[config.mk]
export PLATFORM = ihp-sg13g2
export DESIGN_NAME = mem_access_arbiter
export DESIGN_NICKNAME = d
export VERILOG_FILES = /design/src/rtl/cpu_types_pkg.sv /design/src/rtl/mem_access_arbiter_watchdog.sv /design/src/rtl/mem_access_arbiter.sv
export SDC_FILE = /design/constraint.sdc
export NUM_CORES = 1
export LEC_CHECK = 0
export BUFFER_PORTS_ARGS = -buffer_cell sg13g2_buf_2
export CORE_MARGIN = 25
export CORE_UTILIZATION = 31
export CTS_CLUSTER_DIAMETER = 100
export DETAILED_ROUTE_END_ITERATION = 7
export GPL_TIMING_DRIVEN = 0
export PLACE_DENSITY_LB_ADDON = 0.3
export SYNTH_ARGS = -nofsm -noshare
export SYNTH_HDL_FRONTEND = slang
export SYNTH_SLANG_ARGS = --single-unit
[constraint.sdc]
create_clock -name CLK -period 3.5 [get_ports CLK]
set_input_delay 0.875 -clock CLK [delete_from_list [all_inputs] [get_ports CLK]]
set_output_delay 0.875 -clock CLK [all_outputs]
set_load 0.01 [all_outputs]
[src/rtl/cpu_types_pkg.sv]
// Shared CPU types: RAM handshake states, word type and arbiter FSM states.
// Also holds the default arbiter timing constants.
package cpu_types_pkg;

  typedef logic [31:0] word_t;

  typedef enum logic [1:0] {
    FREE,
    BUSY,
    ACCESS,
    ERROR
  } ramstate_t;

  typedef enum logic [2:0] {
    IDLE,
    IGRANT,
    DGRANT,
    DONE,
    ERR
  } arb_state_t;

  localparam int ARB_TIMEOUT = 16;
  localparam int ARB_TIMER_W = $clog2(ARB_TIMEOUT);

endpackage

[src/rtl/mem_access_arbiter_watchdog.sv]
// Grant watchdog: counts stalled grant cycles and flags
// when the RAM has kept a grant waiting too long.
module arb_watchdog #(
  parameter int TIMEOUT = 16
) (
  input  logic CLK,
  input  logic nRST,
  input  logic clear,
  input  logic en,
  output logic expired
);

  localparam int TW = $clog2(TIMEOUT);

  logic [TW-1:0] timer;

  always_ff @(posedge CLK or negedge nRST) begin
    if (!nRST) begin
      timer <= '0;
    end else if (clear) begin
      timer <= '0;
    end else if (en && !expired) begin
      timer <= timer + 1'b1;
    end
  end

  assign expired = (timer == TW'(TIMEOUT - 1));

endmodule

[src/rtl/mem_access_arbiter.sv]
// Single-port RAM arbiter between fetch and data requesters.
// Data wins unless fetch has waited MAX_DSTREAK data grants.
module mem_access_arbiter
  import cpu_types_pkg::*;
#(
  parameter int TIMEOUT     = 16,
  parameter int MAX_DSTREAK = 4
) (
  input  logic      CLK,
  input  logic      nRST,
  input  logic      iREN,
  input  word_t     iaddr,
  input  logic      dREN,
  input  logic      dWEN,
  input  word_t     daddr,
  input  word_t     dstore,
  output logic      ihit,
  output word_t     iload,
  output logic      dhit,
  output word_t     dload,
  output logic      ramREN,
  output logic      ramWEN,
  output word_t     ramaddr,
  output word_t     ramstore,
  input  word_t     ramload,
  input  ramstate_t ramstate,
  output logic      arb_err
);

  localparam int SW = $clog2(MAX_DSTREAK + 1);

  arb_state_t    state, nxt;
  word_t         addr_r, store_r;
  word_t         iload_r, dload_r;
  logic          op_rd, op_wr, is_d;
  logic [SW-1:0] streak;

  logic granted, acc, stall;
  logic d_req, starve, d_win;
  logic wd_clear, wd_en, expired;

  assign granted = (state == IGRANT) ||
                   (state == DGRANT);
  assign acc     = (ramstate == ACCESS);
  assign stall   = (ramstate == FREE) ||
                   (ramstate == BUSY);

  assign d_req  = dREN | dWEN;
  assign starve = iREN &&
                  (streak == SW'(MAX_DSTREAK));
  assign d_win  = d_req && !starve;

  assign wd_clear = !granted || acc;
  assign wd_en    = granted && stall;

  arb_watchdog #(
    .TIMEOUT(TIMEOUT)
  ) u_wd (
    .CLK    (CLK),
    .nRST   (nRST),
    .clear  (wd_clear),
    .en     (wd_en),
    .expired(expired)
  );

  always_comb begin
    nxt = state;
    unique case (state)
      IDLE: begin
        if (d_win) begin
          nxt = DGRANT;
        end else if (iREN) begin
          nxt = IGRANT;
        end
      end
      IGRANT, DGRANT: begin
        if (acc) begin
          nxt = DONE;
        end else if (ramstate == ERROR) begin
          nxt = ERR;
        end else if (expired) begin
          nxt = ERR;
        end
      end
      DONE:    nxt = IDLE;
      ERR:     nxt = ERR;
      default: nxt = IDLE;
    endcase
  end

  always_ff @(posedge CLK or negedge nRST) begin
    if (!nRST) begin
      state   <= IDLE;
      addr_r  <= '0;
      store_r <= '0;
      iload_r <= '0;
      dload_r <= '0;
      op_rd   <= 1'b0;
      op_wr   <= 1'b0;
      is_d    <= 1'b0;
      streak  <= '0;
    end else begin
      state <= nxt;
      if (state == IDLE) begin
        if (d_win) begin
          addr_r  <= daddr;
          store_r <= dstore;
          op_wr   <= dWEN;
          op_rd   <= dREN & ~dWEN;
          is_d    <= 1'b1;
          streak  <= iREN ? streak + 1'b1 : '0;
        end else if (iREN) begin
          addr_r <= iaddr;
          op_wr  <= 1'b0;
          op_rd  <= 1'b0;
          is_d   <= 1'b0;
          streak <= '0;
        end else begin
          streak <= '0;
        end
      end
      if (granted && acc) begin
        if (!is_d) begin
          iload_r <= ramload;
        end else if (op_rd) begin
          dload_r <= ramload;
        end
      end
    end
  end

  assign ramREN = (state == IGRANT) ||
                  ((state == DGRANT) && op_rd);
  assign ramWEN = (state == DGRANT) && op_wr;

  assign ramaddr  = addr_r;
  assign ramstore = store_r;

  assign ihit    = (state == DONE) && !is_d;
  assign dhit    = (state == DONE) && is_d;
  assign iload   = iload_r;
  assign dload   = dload_r;
  assign arb_err = (state == ERR);

endmodule
# Yosys cells after proc, flatten, opt, wreduce, memory -nomap -nowiden
# Cells that the tools add are included.
[op_classes]
addsub = 2
n_eq_ne = 11
n_mux = 16
bitwise = 4
n_reduce_logical = 27
[ops]
columns = ["op", "count"]
rows = [
  ["two-way mux 32 bit", 2],
  ["two-way mux 3 bit", 7],
  ["logical AND 1 bit", 9],
  ["one-hot mux 3 bit (3 select lines)", 1],
  ["two-way mux 4 bit", 2],
  ["AND reduction 2 bit", 4],
  ["equality test 3 x 2 -> 1 bit, second input constant", 2],
  ["equality test 3 bit, second input constant", 2],
  ["adder 4 x 1 -> 4 bit, second input constant", 1],
  ["equality test 2 bit, second input constant", 2],
  ["equality test 4 bit, second input constant", 1],
  ["logical NOT 1 bit", 4],
  ["logical OR 1 bit", 4],
  ["two-way mux 1 bit", 4],
  ["inequality test 4 x 3 -> 1 bit, second input constant", 1],
  ["nonzero test 2 bit", 2],
  ["adder 3 x 1 -> 3 bit, second input constant", 1],
  ["equality test 3 x 1 -> 1 bit, second input constant", 1],
  ["logical NOT 3 bit", 1],
  ["inequality test 3 bit, second input constant", 1],
  ["AND reduction 3 bit", 1],
  ["equality test 2 x 1 -> 1 bit, second input constant", 1],
  ["logical NOT 2 bit", 1],
  ["NOT 1 bit", 2],
  ["3 further kinds", 3],
]
[totals]
register_bits = 141
inputBits = 135

# Longest topological paths before layout
# Gate-level depths: netlist of run 1.
[logic_depth]
ltp_word = 6
mapped_depth = 7
mapped_depth_nobuf = 4

# Modules after synthesis
# A second synthesis of run 1 with hierarchy kept.
[hier_totals]
cells_unflattened = 477
hier_area_um2 = 10913.5
[by_module_without_submodules]
columns = ["mod", "instances", "cells_each", "area_per_inst_um2", "seq_area_each_um2"]
rows = [
  ["mem_access_arbiter", 1, 456, 10556.1, 6711.5],
  ["arb_watchdog", 1, 21, 357.4, 196.0],
]

# Worst setup path before layout of run 1
# OpenSTA, ideal clock, no wires.
[synth_path]
path_kind = "in2reg"
start = "in ramstate[0]"
end = "reg dload_r[10] (netlist: dload[10])"
arrival_ns = 1.585
required_time_ns = 3.378
setup_slack_ns = 1.793
stages = 6
n_path_buf = 2
path_cell_list = "nand2b_2 nor3_2 and3_1 buf_8 buf_16 mux2_1"
[synth_between]
elab_chain_len = 3
[synth_lines]
columns = ["element", "line_no", "text"]
rows = [
  ["start, declared", "mem_access_arbiter.sv:26", "input ramstate_t ramstate,"],
  ["equality test 2 bit", "mem_access_arbiter.sv:44", "assign acc = (ramstate == ACCESS);"],
  ["logical AND 1 bit", "mem_access_arbiter.sv:122", "if (granted && acc) begin"],
  ["AND reduction 3 bit (no line)", "n/a", ""],
  ["end signal, assigned", "mem_access_arbiter.sv:126", "dload_r <= ramload;"],
  ["end, declared", "mem_access_arbiter.sv:34", "word_t iload_r, dload_r;"],
]
# No other way between the ends.
# A chain may end at the register's enable or synchronous reset.

# Worst setup path in the final report of run 1
[layout_path]
start = "reg state[0]"
end = "out dhit"
[layout_between]
elab_chain_len = 2
[layout_lines]
columns = ["element", "line_no", "text"]
rows = [
  ["start, declared", "mem_access_arbiter.sv:32", "arb_state_t state, nxt;"],
  ["start signal, assigned", "mem_access_arbiter.sv:103", "state <= nxt;"],
  ["equality test 3 x 2 -> 1 bit", "mem_access_arbiter.sv:140", "assign dhit = (state == DONE) && is_d;"],
  ["logical AND 1 bit", "mem_access_arbiter.sv:140", ""],
  ["end, declared", "mem_access_arbiter.sv:19", "output logic dhit,"],
]
# No other way between the ends.

==> out/results.tsv, run 1 <==
metric	value	unit
status	finished, violations left	
failing checks	max-fanout violations	
Yosys cell types	28	
DR vias/cell	5.58	
cell area after synthesis	11100	um2
Post-Synthesis Cells	404	
CTS buffer count	49	
top post-synthesis cells by count	159 x mux2_1, 141 x dfrbpq_1, 13 x nand2_1	
RSZ-0062 raised after global routing	false	
Crit path arrival time	1.27	ns
HPWL after detailed placement	23500	um
Worst Path Required	2.62	ns
most common cell in the synthesized netlist	mux2_1	
Synth Warn #	1	
vias post-DR	4327	
Global Route Usage Sum	0.0658	
synth-to-layout area growth	38.9	%
worst hold slack	0.295	ns
fraction of layout cells with a size suffix above 1	0.445	
# diodes	0	
Min-Delay Startpoint	op_wr	
Leakage Power	1350	nW
vias in the first global route	4958	
max-slew violation count	0	
CP Capture Type	output port	
startpoint types	register	
final setup violation count	0	
first-pass GRT wire length	41300	um
die area	57000	um2
initial core utilization	0.317	
CP max FO	8	
routability congestion estimate from global placement	0.579	
CTS Buffer Depth	3	
ranking of synthesized cells by area	dfrbpq_1 62%, mux2_1 26%, buf_8 1.7%	
Yosys top cell by area	dfrbpq_1	
I/O pin total	268	
CTS tree	built	
TritonRoute pass-1 iters	4	
Hold Crit Class	reg2reg	
Final Hold Fails	0	
Synth top area share	0.625	
power density cells	478	nW/um2
Layout Nets	899	
CTS sink cnt	141	
Mean Syn Cell Area	27.4	um2
Post-DP Area	13800	um2
post-route design area	15400	um2
Hold Path Sink	op_wr	
maximum clock rate	467	MHz
R2R Path Start	state[0]	
fin crit share	0.612	
1st-iter DRT viols	217	
Skew-Pair Late Insertion Delay	0.37	ns
dominant synthesized flop cell	dfrbpq_1	
Worst slew margin	0.891	
Crit Path Class	reg2out	
Remaining DRCs	0	
aggregate global routing overflow	0	
Period minus WS final	2.14	ns
VDD IR-drop max	7.13	mV
initial antenna violation count	0	
post-CTS sizing	0	
reg2reg setup slack	1.91	ns
reg2reg path depth	9	
Tapcells	0	
Die Wd	239	um
Clk pin slew, worst setup/hold paths	0.02	ns
wire per inst	37.3	um
H-tree depth	5	
Least-Margin Pin Slew	0.274	ns
setup bufs post-CTS	0	
Max-cap violations	0	
Yosys reg bits	141	
Seq/Total Area, Yosys	0.625	
largest net degree at the start of global routing	17	
Clock Tree Root	buf_8	
R2R Path End	ramaddr[2]	
WHS Path Cells	2	
post-synthesis net count	539	
wirelength, routed	28900	um
DRT antenna net count	0	
max-fanout violation count	1	
number of hold buffers added after cts	0	
Worst Skew	0.00921	ns
# rows	49	
setup TNS	0	ns
Core ar.	34900	um2
Port Buffers	267	
Die H	239	um
==> power breakdown <==
part	total, mW	switching, mW	internal, mW
logic	1.91	0.805	1.10
registers	3.48	0.257	3.22
clock network	1.96	0.597	1.36
total	7.34	1.66	5.68
==> cells by family after synthesis <==
| logic type | share of synthesized area |
|---|---|
| xor+xnor | 0.00394 |
| flops | 0.625 |
| compound gates | 0.0158 |
| simple gates | 0.0432 |
| mux | 0.265 |
| buf+inv | 0.0478 |
==> flip-flops by register name, indices dropped and copies added, names as in the netlist <==
| signal | cells |
|---|---|
| op_wr | 1 |
| dload | 32 |
| ramaddr | 32 |
| op_rd | 1 |
| streak | 3 |
| ramstore | 32 |
| is_d | 1 |
| iload | 32 |
| u_wd.timer | 4 |
| state | 3 |
==> per-stage QoR <==
| stage | power [mW] | utilization | cells | setup WS, ns |
|---|---|---|---|---|
| 2_1_floorplan | 4.50 | - | 404 | 1.79 |
| 3_3_place_gp | 5.36 | 0.387 | 671 | 0.664 |
| 3_5_place_dp | 5.43 | 0.395 | 713 | 1.33 |
| 4_1_cts | 7.42 | 0.441 | 775 | 1.33 |
| 5_1_grt | 7.67 | 0.441 | 775 | 1.23 |
| 6_report | 7.34 | 0.441 | 775 | 1.36 |
==> worst max-delay path by stage <==
| stage | startpoint | end | cells past startpoint | slack, ns |
|---|---|---|---|---|
| 2_1_floorplan | ramstate[0] | dload[10] | 6 | 1.79 |
| 3_3_place_gp | nRST | ramstore[10] | 1 | 0.66 |
| 3_5_place_dp | ramstate[0] | dload[24] | 8 | 1.33 |
| 4_1_cts | state[0] | dhit | 6 | 1.33 |
| 5_1_grt | state[0] | dhit | 6 | 1.23 |
| 6_report | state[0] | dhit | 6 | 1.36 |
==> critical path, stage by stage (launching register included) <==
cell	delay, ns
dfrbpq_1	0.21
buf_16	0.09
buf_1	0.15
nor2b_1	0.16
nand2_1	0.10
nor2_1	0.08
buf_2	0.11
==> cell usage in the layout, fill, tap and decap left out, types with 3 or more instances in the layout <==
cell / Yosys / final
a21o_1: 3 / 3
a21oi_1: 7 / 7
and2_1: 3 / 3
and3_1: 3 / 3
buf_1: 0 / 42
buf_16: 4 / 20
buf_2: 9 / 276
buf_4: 3 / 3
buf_8: 8 / 41
dfrbpq_1: 141 / 141
inv_1: 6 / 19
mux2_1: 159 / 159
nand2_1: 13 / 13
nand2b_1: 3 / 3
nand4_1: 3 / 3
nor2_1: 9 / 9
nor2b_1: 3 / 3
nor3_1: 4 / 4
o21ai_1: 8 / 8
==> layout make-up <==
class	instances	area, um2
flip-flops and latches	141	6910
clock inverters	13	70.8
clock buffers	49	1500
fillers	2021	19500
multi-input cells	233	3620
plain buffers	24	495
inverters	6	32.7
repair buffers	309	2730
==> per-layer routing <==
layer	routed length (um)	GRT usage	up-vias
Metal1	-	-	2279
Metal2	15200	0.157	2024
Metal3	13600	0.111	24
Metal4	119	0	0
Metal5	0	0	-
Power figures use the tool's default switching activity.
==> run 2: changes to the inputs <==
- clock period: 3.5 -> 1.75 ns (I/O delays scaled with it)
==> run 2 against run 1 <==
Compared with the run above:
- final area hardly changed
- non-clock buffer count is the same
- the run still ends with max-fanout violations unresolved
- largest power group unchanged
- utilization hardly changed
- first-iteration DRC count down 13%
- sequential power grew 100%
- setup slack worse by 1.2 ns
- global-route usage unchanged
- sequential cell count unchanged
==> out/results.tsv, run 2 (synthesis results as in run 1) <==
metric	value	unit	change
wirelength, routed	29000	um	+0.11%
Least-Margin Pin Slew	0.274	ns	unchanged
Logic pwr share	0.260		about the same
Hold Crit Class	in2reg		
Global Route Usage Sum	0.0658		unchanged
family with the most delay on the worst path	simple AND/OR/NAND/NOR gates		
post-route design area	15400	um2	about the same
RSZ-0062 raised after global routing	false		
power density cells	956	nW/um2	+100%
Placed Cells incl. Taps	713		unchanged
initial core utilization	0.317		unchanged
Skew-Pair Late Insertion Delay	0.37	ns	about the same
status	finished, violations left		
R2R Path Start	state[2]		
# diodes	0		unchanged
worst setup margin	0.107	ns	-1.25 ns
commonest cells after routing, fill and taps aside	277 x buf_2, 159 x mux2_1, 141 x dfrbpq_1		
HPWL after detailed placement	23500	um	unchanged
initial antenna violation count	0		unchanged
Worst Skew	0.00953	ns	+0.000315 ns
die area	57000	um2	unchanged
largest net degree at the start of global routing	17		unchanged
first-pass GRT wire length	41300	um	unchanged
Core ar.	34900	um2	unchanged
Remaining DRCs	0		unchanged
final setup violation count	0		unchanged
Leakage Power	1350	nW	about the same
worst setup path start	state[0]		
max-fanout violation count	1		unchanged
Port Buffers	267		unchanged
synth-to-layout area growth	39.0	%	about the same
CP max FO	8		unchanged
Crit Path Class	reg2out		
Clock Tree Root	buf_8		
VDD IR-drop max	14.3	mV	+100%
Slowest-stage cell, CP	dfrbpq_1		
CTS tree	built		
Core Util, Final	0.441		about the same
WHS Path Cells	2		unchanged
failing checks	max-fanout violations		
maximum clock rate	609	MHz	
Max-cap violations	0		unchanged
fin crit share	0.939		
fin cells	775		unchanged
cell mode on critical path	buf_2		
routability congestion estimate from global placement	0.579		unchanged
1st-iter DRT viols	188		-13%
critical path's largest stage delay	0.21	ns	about the same
Period minus WS final	1.64	ns	
Sequential Power Share	0.473		about the same
CP Capture Type	output port		
setup TNS	0	ns	unchanged
reg2reg path depth	9		unchanged
I/O pin total	268		unchanged
Worst Path Required	1.31	ns	-1.31 ns
CTS sink cnt	141		unchanged
DRT antenna net count	0		unchanged
filler cell count	2022		+0.049%
commonest non-fill, non-tap cell in the layout	buf_2		
setup bufs post-CTS	0		unchanged
CTS Buffer Depth	3		unchanged
Final Hold Fails	0		unchanged
Min-Delay Startpoint	dstore[17]		
worst hold slack	0.260	ns	-0.0346 ns
Clock power frac	0.267		about the same
H-tree depth	5		unchanged
overall power	14.7	mW	+100%
max-slew violation count	0		unchanged
Layout Nets	899		unchanged
Die H	239	um	unchanged
crit path buf inv count	3		unchanged
Die Wd	239	um	unchanged
vias post-DR	4312		-0.35%
dpl ws	0.0172	ns	-1.31 ns
vias in the first global route	4958		unchanged
Pint	11.4	mW	+100%
aggregate global routing overflow	0		unchanged
Worst slew margin	0.891		unchanged
DR vias/cell	5.56		-0.35%
fraction of layout cells with a size suffix above 1	0.448		+0.00258
reported net switching power	3.32	mW	+100%
sw frac	0.226		about the same
CTS buffer count	49		unchanged
CP Depth	6		unchanged
# rows	49		unchanged
startpoint types	register		
Tapcells	0		unchanged
CP cell instances	buf_16 > buf_2 > nor2b_2 > nand2_1 > nor2_1 > buf_2		
TritonRoute pass-1 iters	4		unchanged
Clk pin slew, worst setup/hold paths	0.02	ns	about the same
Post-DP Area	13800	um2	unchanged
wire per inst	37.4	um	+0.11%
Crit path arrival time	1.21	ns	-0.06 ns
run 2: changes by cell type in the layout (fill, tap and decap cells not counted):
cell and change:
buf_1 -1, buf_2 +1, nor2b_1 -1, nor2b_2 +1
run 2: per-layer routing:
| layer | track usage | vias to the layer above | wire length (um) |
|---|---|---|---|
| Metal5 | 0 | - | 0 |
| Metal4 | 0 | 0 | 94 |
| Metal3 | 0.111 | 18 | 13600 |
| Metal2 | 0.157 | 2018 | 15200 |
| Metal1 | - | 2276 | - |
run 2: final timing paths:
| path | endpoint | slack [ns] |
|---|---|---|
| setup / recovery | dhit | 0.11 |
| min in group asynchronous | ramaddr[30] | 0.44 |
| setup reg to reg | ramaddr[2] | 0.19 |
| hold / removal | ramstore[17] | 0.26 |
| hold reg to reg | op_wr | 0.30 |
| max in group asynchronous | iload[13] | 0.59 |
run 2: cell type report:
class / instances / area [um2] / area share
Clock buffer: 49 / 1500 / 0.0979
Multi-Input combinational cell: 233 / 3620 / 0.236
Inverter: 6 / 32.7 / 0.00213
Timing Repair Buffer: 309 / 2730 / 0.178
Clock inverter: 13 / 70.8 / 0.00461
Sequential cell: 141 / 6910 / 0.450
Buffer: 24 / 495 / 0.0322
run 2: what timing repair did:
| action | in CTS | in global routing |
|---|---|---|
| setup endpoints to repair | 0 | 2 |
| resized for setup | 0 | 2 |
| hold buffers | 0 | 0 |
run 2: power groups by stage:
stage | combinational, mW | clock (mW) | sequential [mW]
2_1_floorplan | 1.85 | 0 | 7.15
5_1_grt | 4.13 | 4.14 | 7.08
6_report | 3.82 | 3.93 | 6.95
3_3_place_gp | 3.77 | 0 | 6.95
3_5_place_dp | 3.90 | 0 | 6.97
4_1_cts | 3.89 | 3.99 | 6.97
run 2: worst register-to-register path: stages (launching register included):
cell and delay, ns:
dfrbpq_1 0.17, buf_2 0.07, buf_1 0.15, or3_1 0.17, buf_2 0.10, nor2_1 0.07
buf_2 0.16, buf_8 0.11, buf_1 0.22, mux2_1 0.22
==> run 3: changes to the inputs <==
==> constraint.sdc (replaced) <==
create_clock -name CLK -period 1.75 [get_ports CLK]
set_input_delay 0.4375 -clock CLK [delete_from_list [all_inputs] [get_ports CLK]]
set_output_delay 0.4375 -clock CLK [all_outputs]
set_load 0.1 [all_outputs]
==> run 3 against run 2 <==
Compared with the run above:
- the run still ends with max-fanout violations unresolved
- clock-buffer cell count unchanged
- die area did not move
- setup slack lost 0.025 ns
- worst hold slack about the same
- sequential cell count is the same
- power up 31%
- clock power about the same
- critical path type unchanged
- largest cell class unchanged
==> out/results.tsv, run 3 (synthesis results as in run 1) <==
metric	value	unit	change
Metal4 wire len	83	um	-12%
R2R Path End	ramaddr[2]		
CTS buffer count	49		unchanged
routability congestion estimate from global placement	0.579		unchanged
Critical Path End	dhit		
Least-Margin Pin Slew	0.274	ns	+0.000134 ns
# rows	49		unchanged
reg2reg setup slack	0.21	ns	+0.02 ns
RSZ-0062 raised after global routing	true		
final setup violation count	0		unchanged
Die Wd	239	um	unchanged
vias post-DR	4316		+0.093%
wire per inst	37.3	um	-0.12%
CTS tree	built		
Pint	11.5	mW	+0.72%
synth-to-layout area growth	39.6	%	
Worst slew margin	0.891		about the same
DRT antenna net count	0		unchanged
max-fanout violation count	1		unchanged
aggregate global routing overflow	0		unchanged
1st-iter DRT viols	202		+7.4%
CTS sink cnt	141		unchanged
Core ar.	34900	um2	unchanged
Post-DP Area	13800	um2	unchanged
Crit path arrival time	1.23	ns	+0.02 ns
Layout Nets	899		unchanged
Clock power frac	0.203		-0.064
CP Capture Type	output port		
critical path's largest stage delay	0.21	ns	about the same
crit path buf inv count	3		unchanged
die area	57000	um2	unchanged
post-route design area	15400	um2	+0.47%
Hold Crit Class	in2reg		
Clock Tree Root	buf_8		
initial antenna violation count	0		unchanged
family with the most delay on the worst path	simple AND/OR/NAND/NOR gates		
fraction of layout cells with a size suffix above 1	0.452		+0.00387
Logic pwr share	0.437		+0.177
Remaining DRCs	0		unchanged
power density cells	1250	nW/um2	+31%
largest net degree at the start of global routing	17		unchanged
Period minus WS final	1.67	ns	+0.0248 ns
H-tree depth	5		unchanged
worst setup path start	state[0]		
Crit Path Class	reg2out		
HPWL after detailed placement	23500	um	unchanged
Metal3 wire len	13600	um	+0.13%
Port Buffers	267		unchanged
Placed Cells incl. Taps	713		unchanged
I/O pin total	268		unchanged
TritonRoute pass-1 iters	4		unchanged
status	finished, violations left		
Leakage Power	1350	nW	about the same
overall power	19.3	mW	+31%
Max-cap violations	0		unchanged
Clk pin slew, worst setup/hold paths	0.02	ns	about the same
worst hold slack	0.260	ns	-0.000284 ns
Final Hold Fails	0		unchanged
VDD IR-drop max	16.5	mV	+16%
fin cells	775		unchanged
DR vias/cell	5.57		about the same
startpoint types	register		
CP Depth	6		unchanged
vias in the first global route	4960		+0.040%
Worst Skew	0.00952	ns	-0.00000572 ns
filler cell count	2013		-0.45%
sw frac	0.407		+0.181
wirelength, routed	28900	um	-0.12%
CP max FO	8		unchanged
reg2reg path depth	9		unchanged
R2R Path Start	state[0]		
WL Metal2	15200	um	-0.27%
first-pass GRT wire length	41300	um	about the same
# diodes	0		unchanged
number of hold buffers added after cts	0		unchanged
commonest non-fill, non-tap cell in the layout	buf_2		
commonest cells after routing, fill and taps aside	273 x buf_2, 159 x mux2_1, 141 x dfrbpq_1		
fin crit share	0.953		+0.0142
setup TNS	0	ns	unchanged
setup bufs post-CTS	0		unchanged
reported net switching power	7.85	mW	+140%
CP cell instances	buf_16 > buf_2 > nor2b_1 > nand2_2 > nor2_2 > buf_8		
failing checks	max-fanout violations		
Slowest-stage cell, CP	dfrbpq_1		
Global Route Usage Sum	0.0658		about the same
Worst Path Required	1.31	ns	about the same
max-slew violation count	0		unchanged
Tapcells	0		unchanged
WHS Path Cells	2		unchanged
Die H	239	um	unchanged
Skew-Pair Late Insertion Delay	0.37	ns	about the same
Sequential Power Share	0.360		-0.113
CTS Buffer Depth	3		unchanged
maximum clock rate	600	MHz	-1.5%
initial core utilization	0.317		unchanged
==> run 3: worst min-delay path by stage <==
| stage | from | to | slack (ns) |
|---|---|---|---|
| final | dstore[17] | ramstore[17] | 0.26 |
| after global routing | dstore[17] | ramstore[17] | 0.23 |
| after CTS | dstore[17] | ramstore[17] | 0.23 |
| after detailed placement | op_wr | op_wr | 0.29 |
| after global placement | u_wd.timer[3] | u_wd.timer[3] | 0.28 |
| after floorplan | op_wr | op_wr | 0.26 |
==> run 3: power by group through the flow <==
| stage | Combinational [mW] | Clock [mW] | Sequential [mW] |
|---|---|---|---|
| after floorplan | 1.96 | 0 | 11.6 |
| after global placement | 8.34 | 0 | 6.95 |
| after detailed placement | 8.47 | 0 | 6.97 |
| after CTS | 8.48 | 3.99 | 6.97 |
| after global routing | 8.74 | 4.14 | 7.08 |
| final | 8.43 | 3.93 | 6.95 |
==> run 3: timing repair <==
item / 4_1_cts / 5_1_grt
resized for setup: 6 / 8
endpoints found under the setup margin: 4 / 5
gates cloned: 0 / 0
==> run 3: layer usage <==
layer   GRT usage  part of all wire  vias up
Metal5          0                 0        -
Metal4          0            0.0029        0
Metal3      0.111              0.47       16
Metal2      0.157              0.53     2024
Metal1          -                 -     2276
==> run 3: metrics by stage <==
step,util,setup slack [ns]
finish,0.443,0.0822
global route,0.443,-0.0279
CTS,0.442,0.000195
detailed placement,0.395,0.0172
global placement,0.387,-0.648
floorplan,-,0.0413
==> run 3: cell type report <==
class,instances,area [um2],share of cell area
flip-flops and latches,141,6910,0.448
repair buffers,309,2790,0.181
inverters,6,32.7,0.00212
multi-input cells,233,3630,0.235
plain buffers,24,495,0.0321
clock buffers,49,1500,0.0974
clock inverters,13,70.8,0.00458
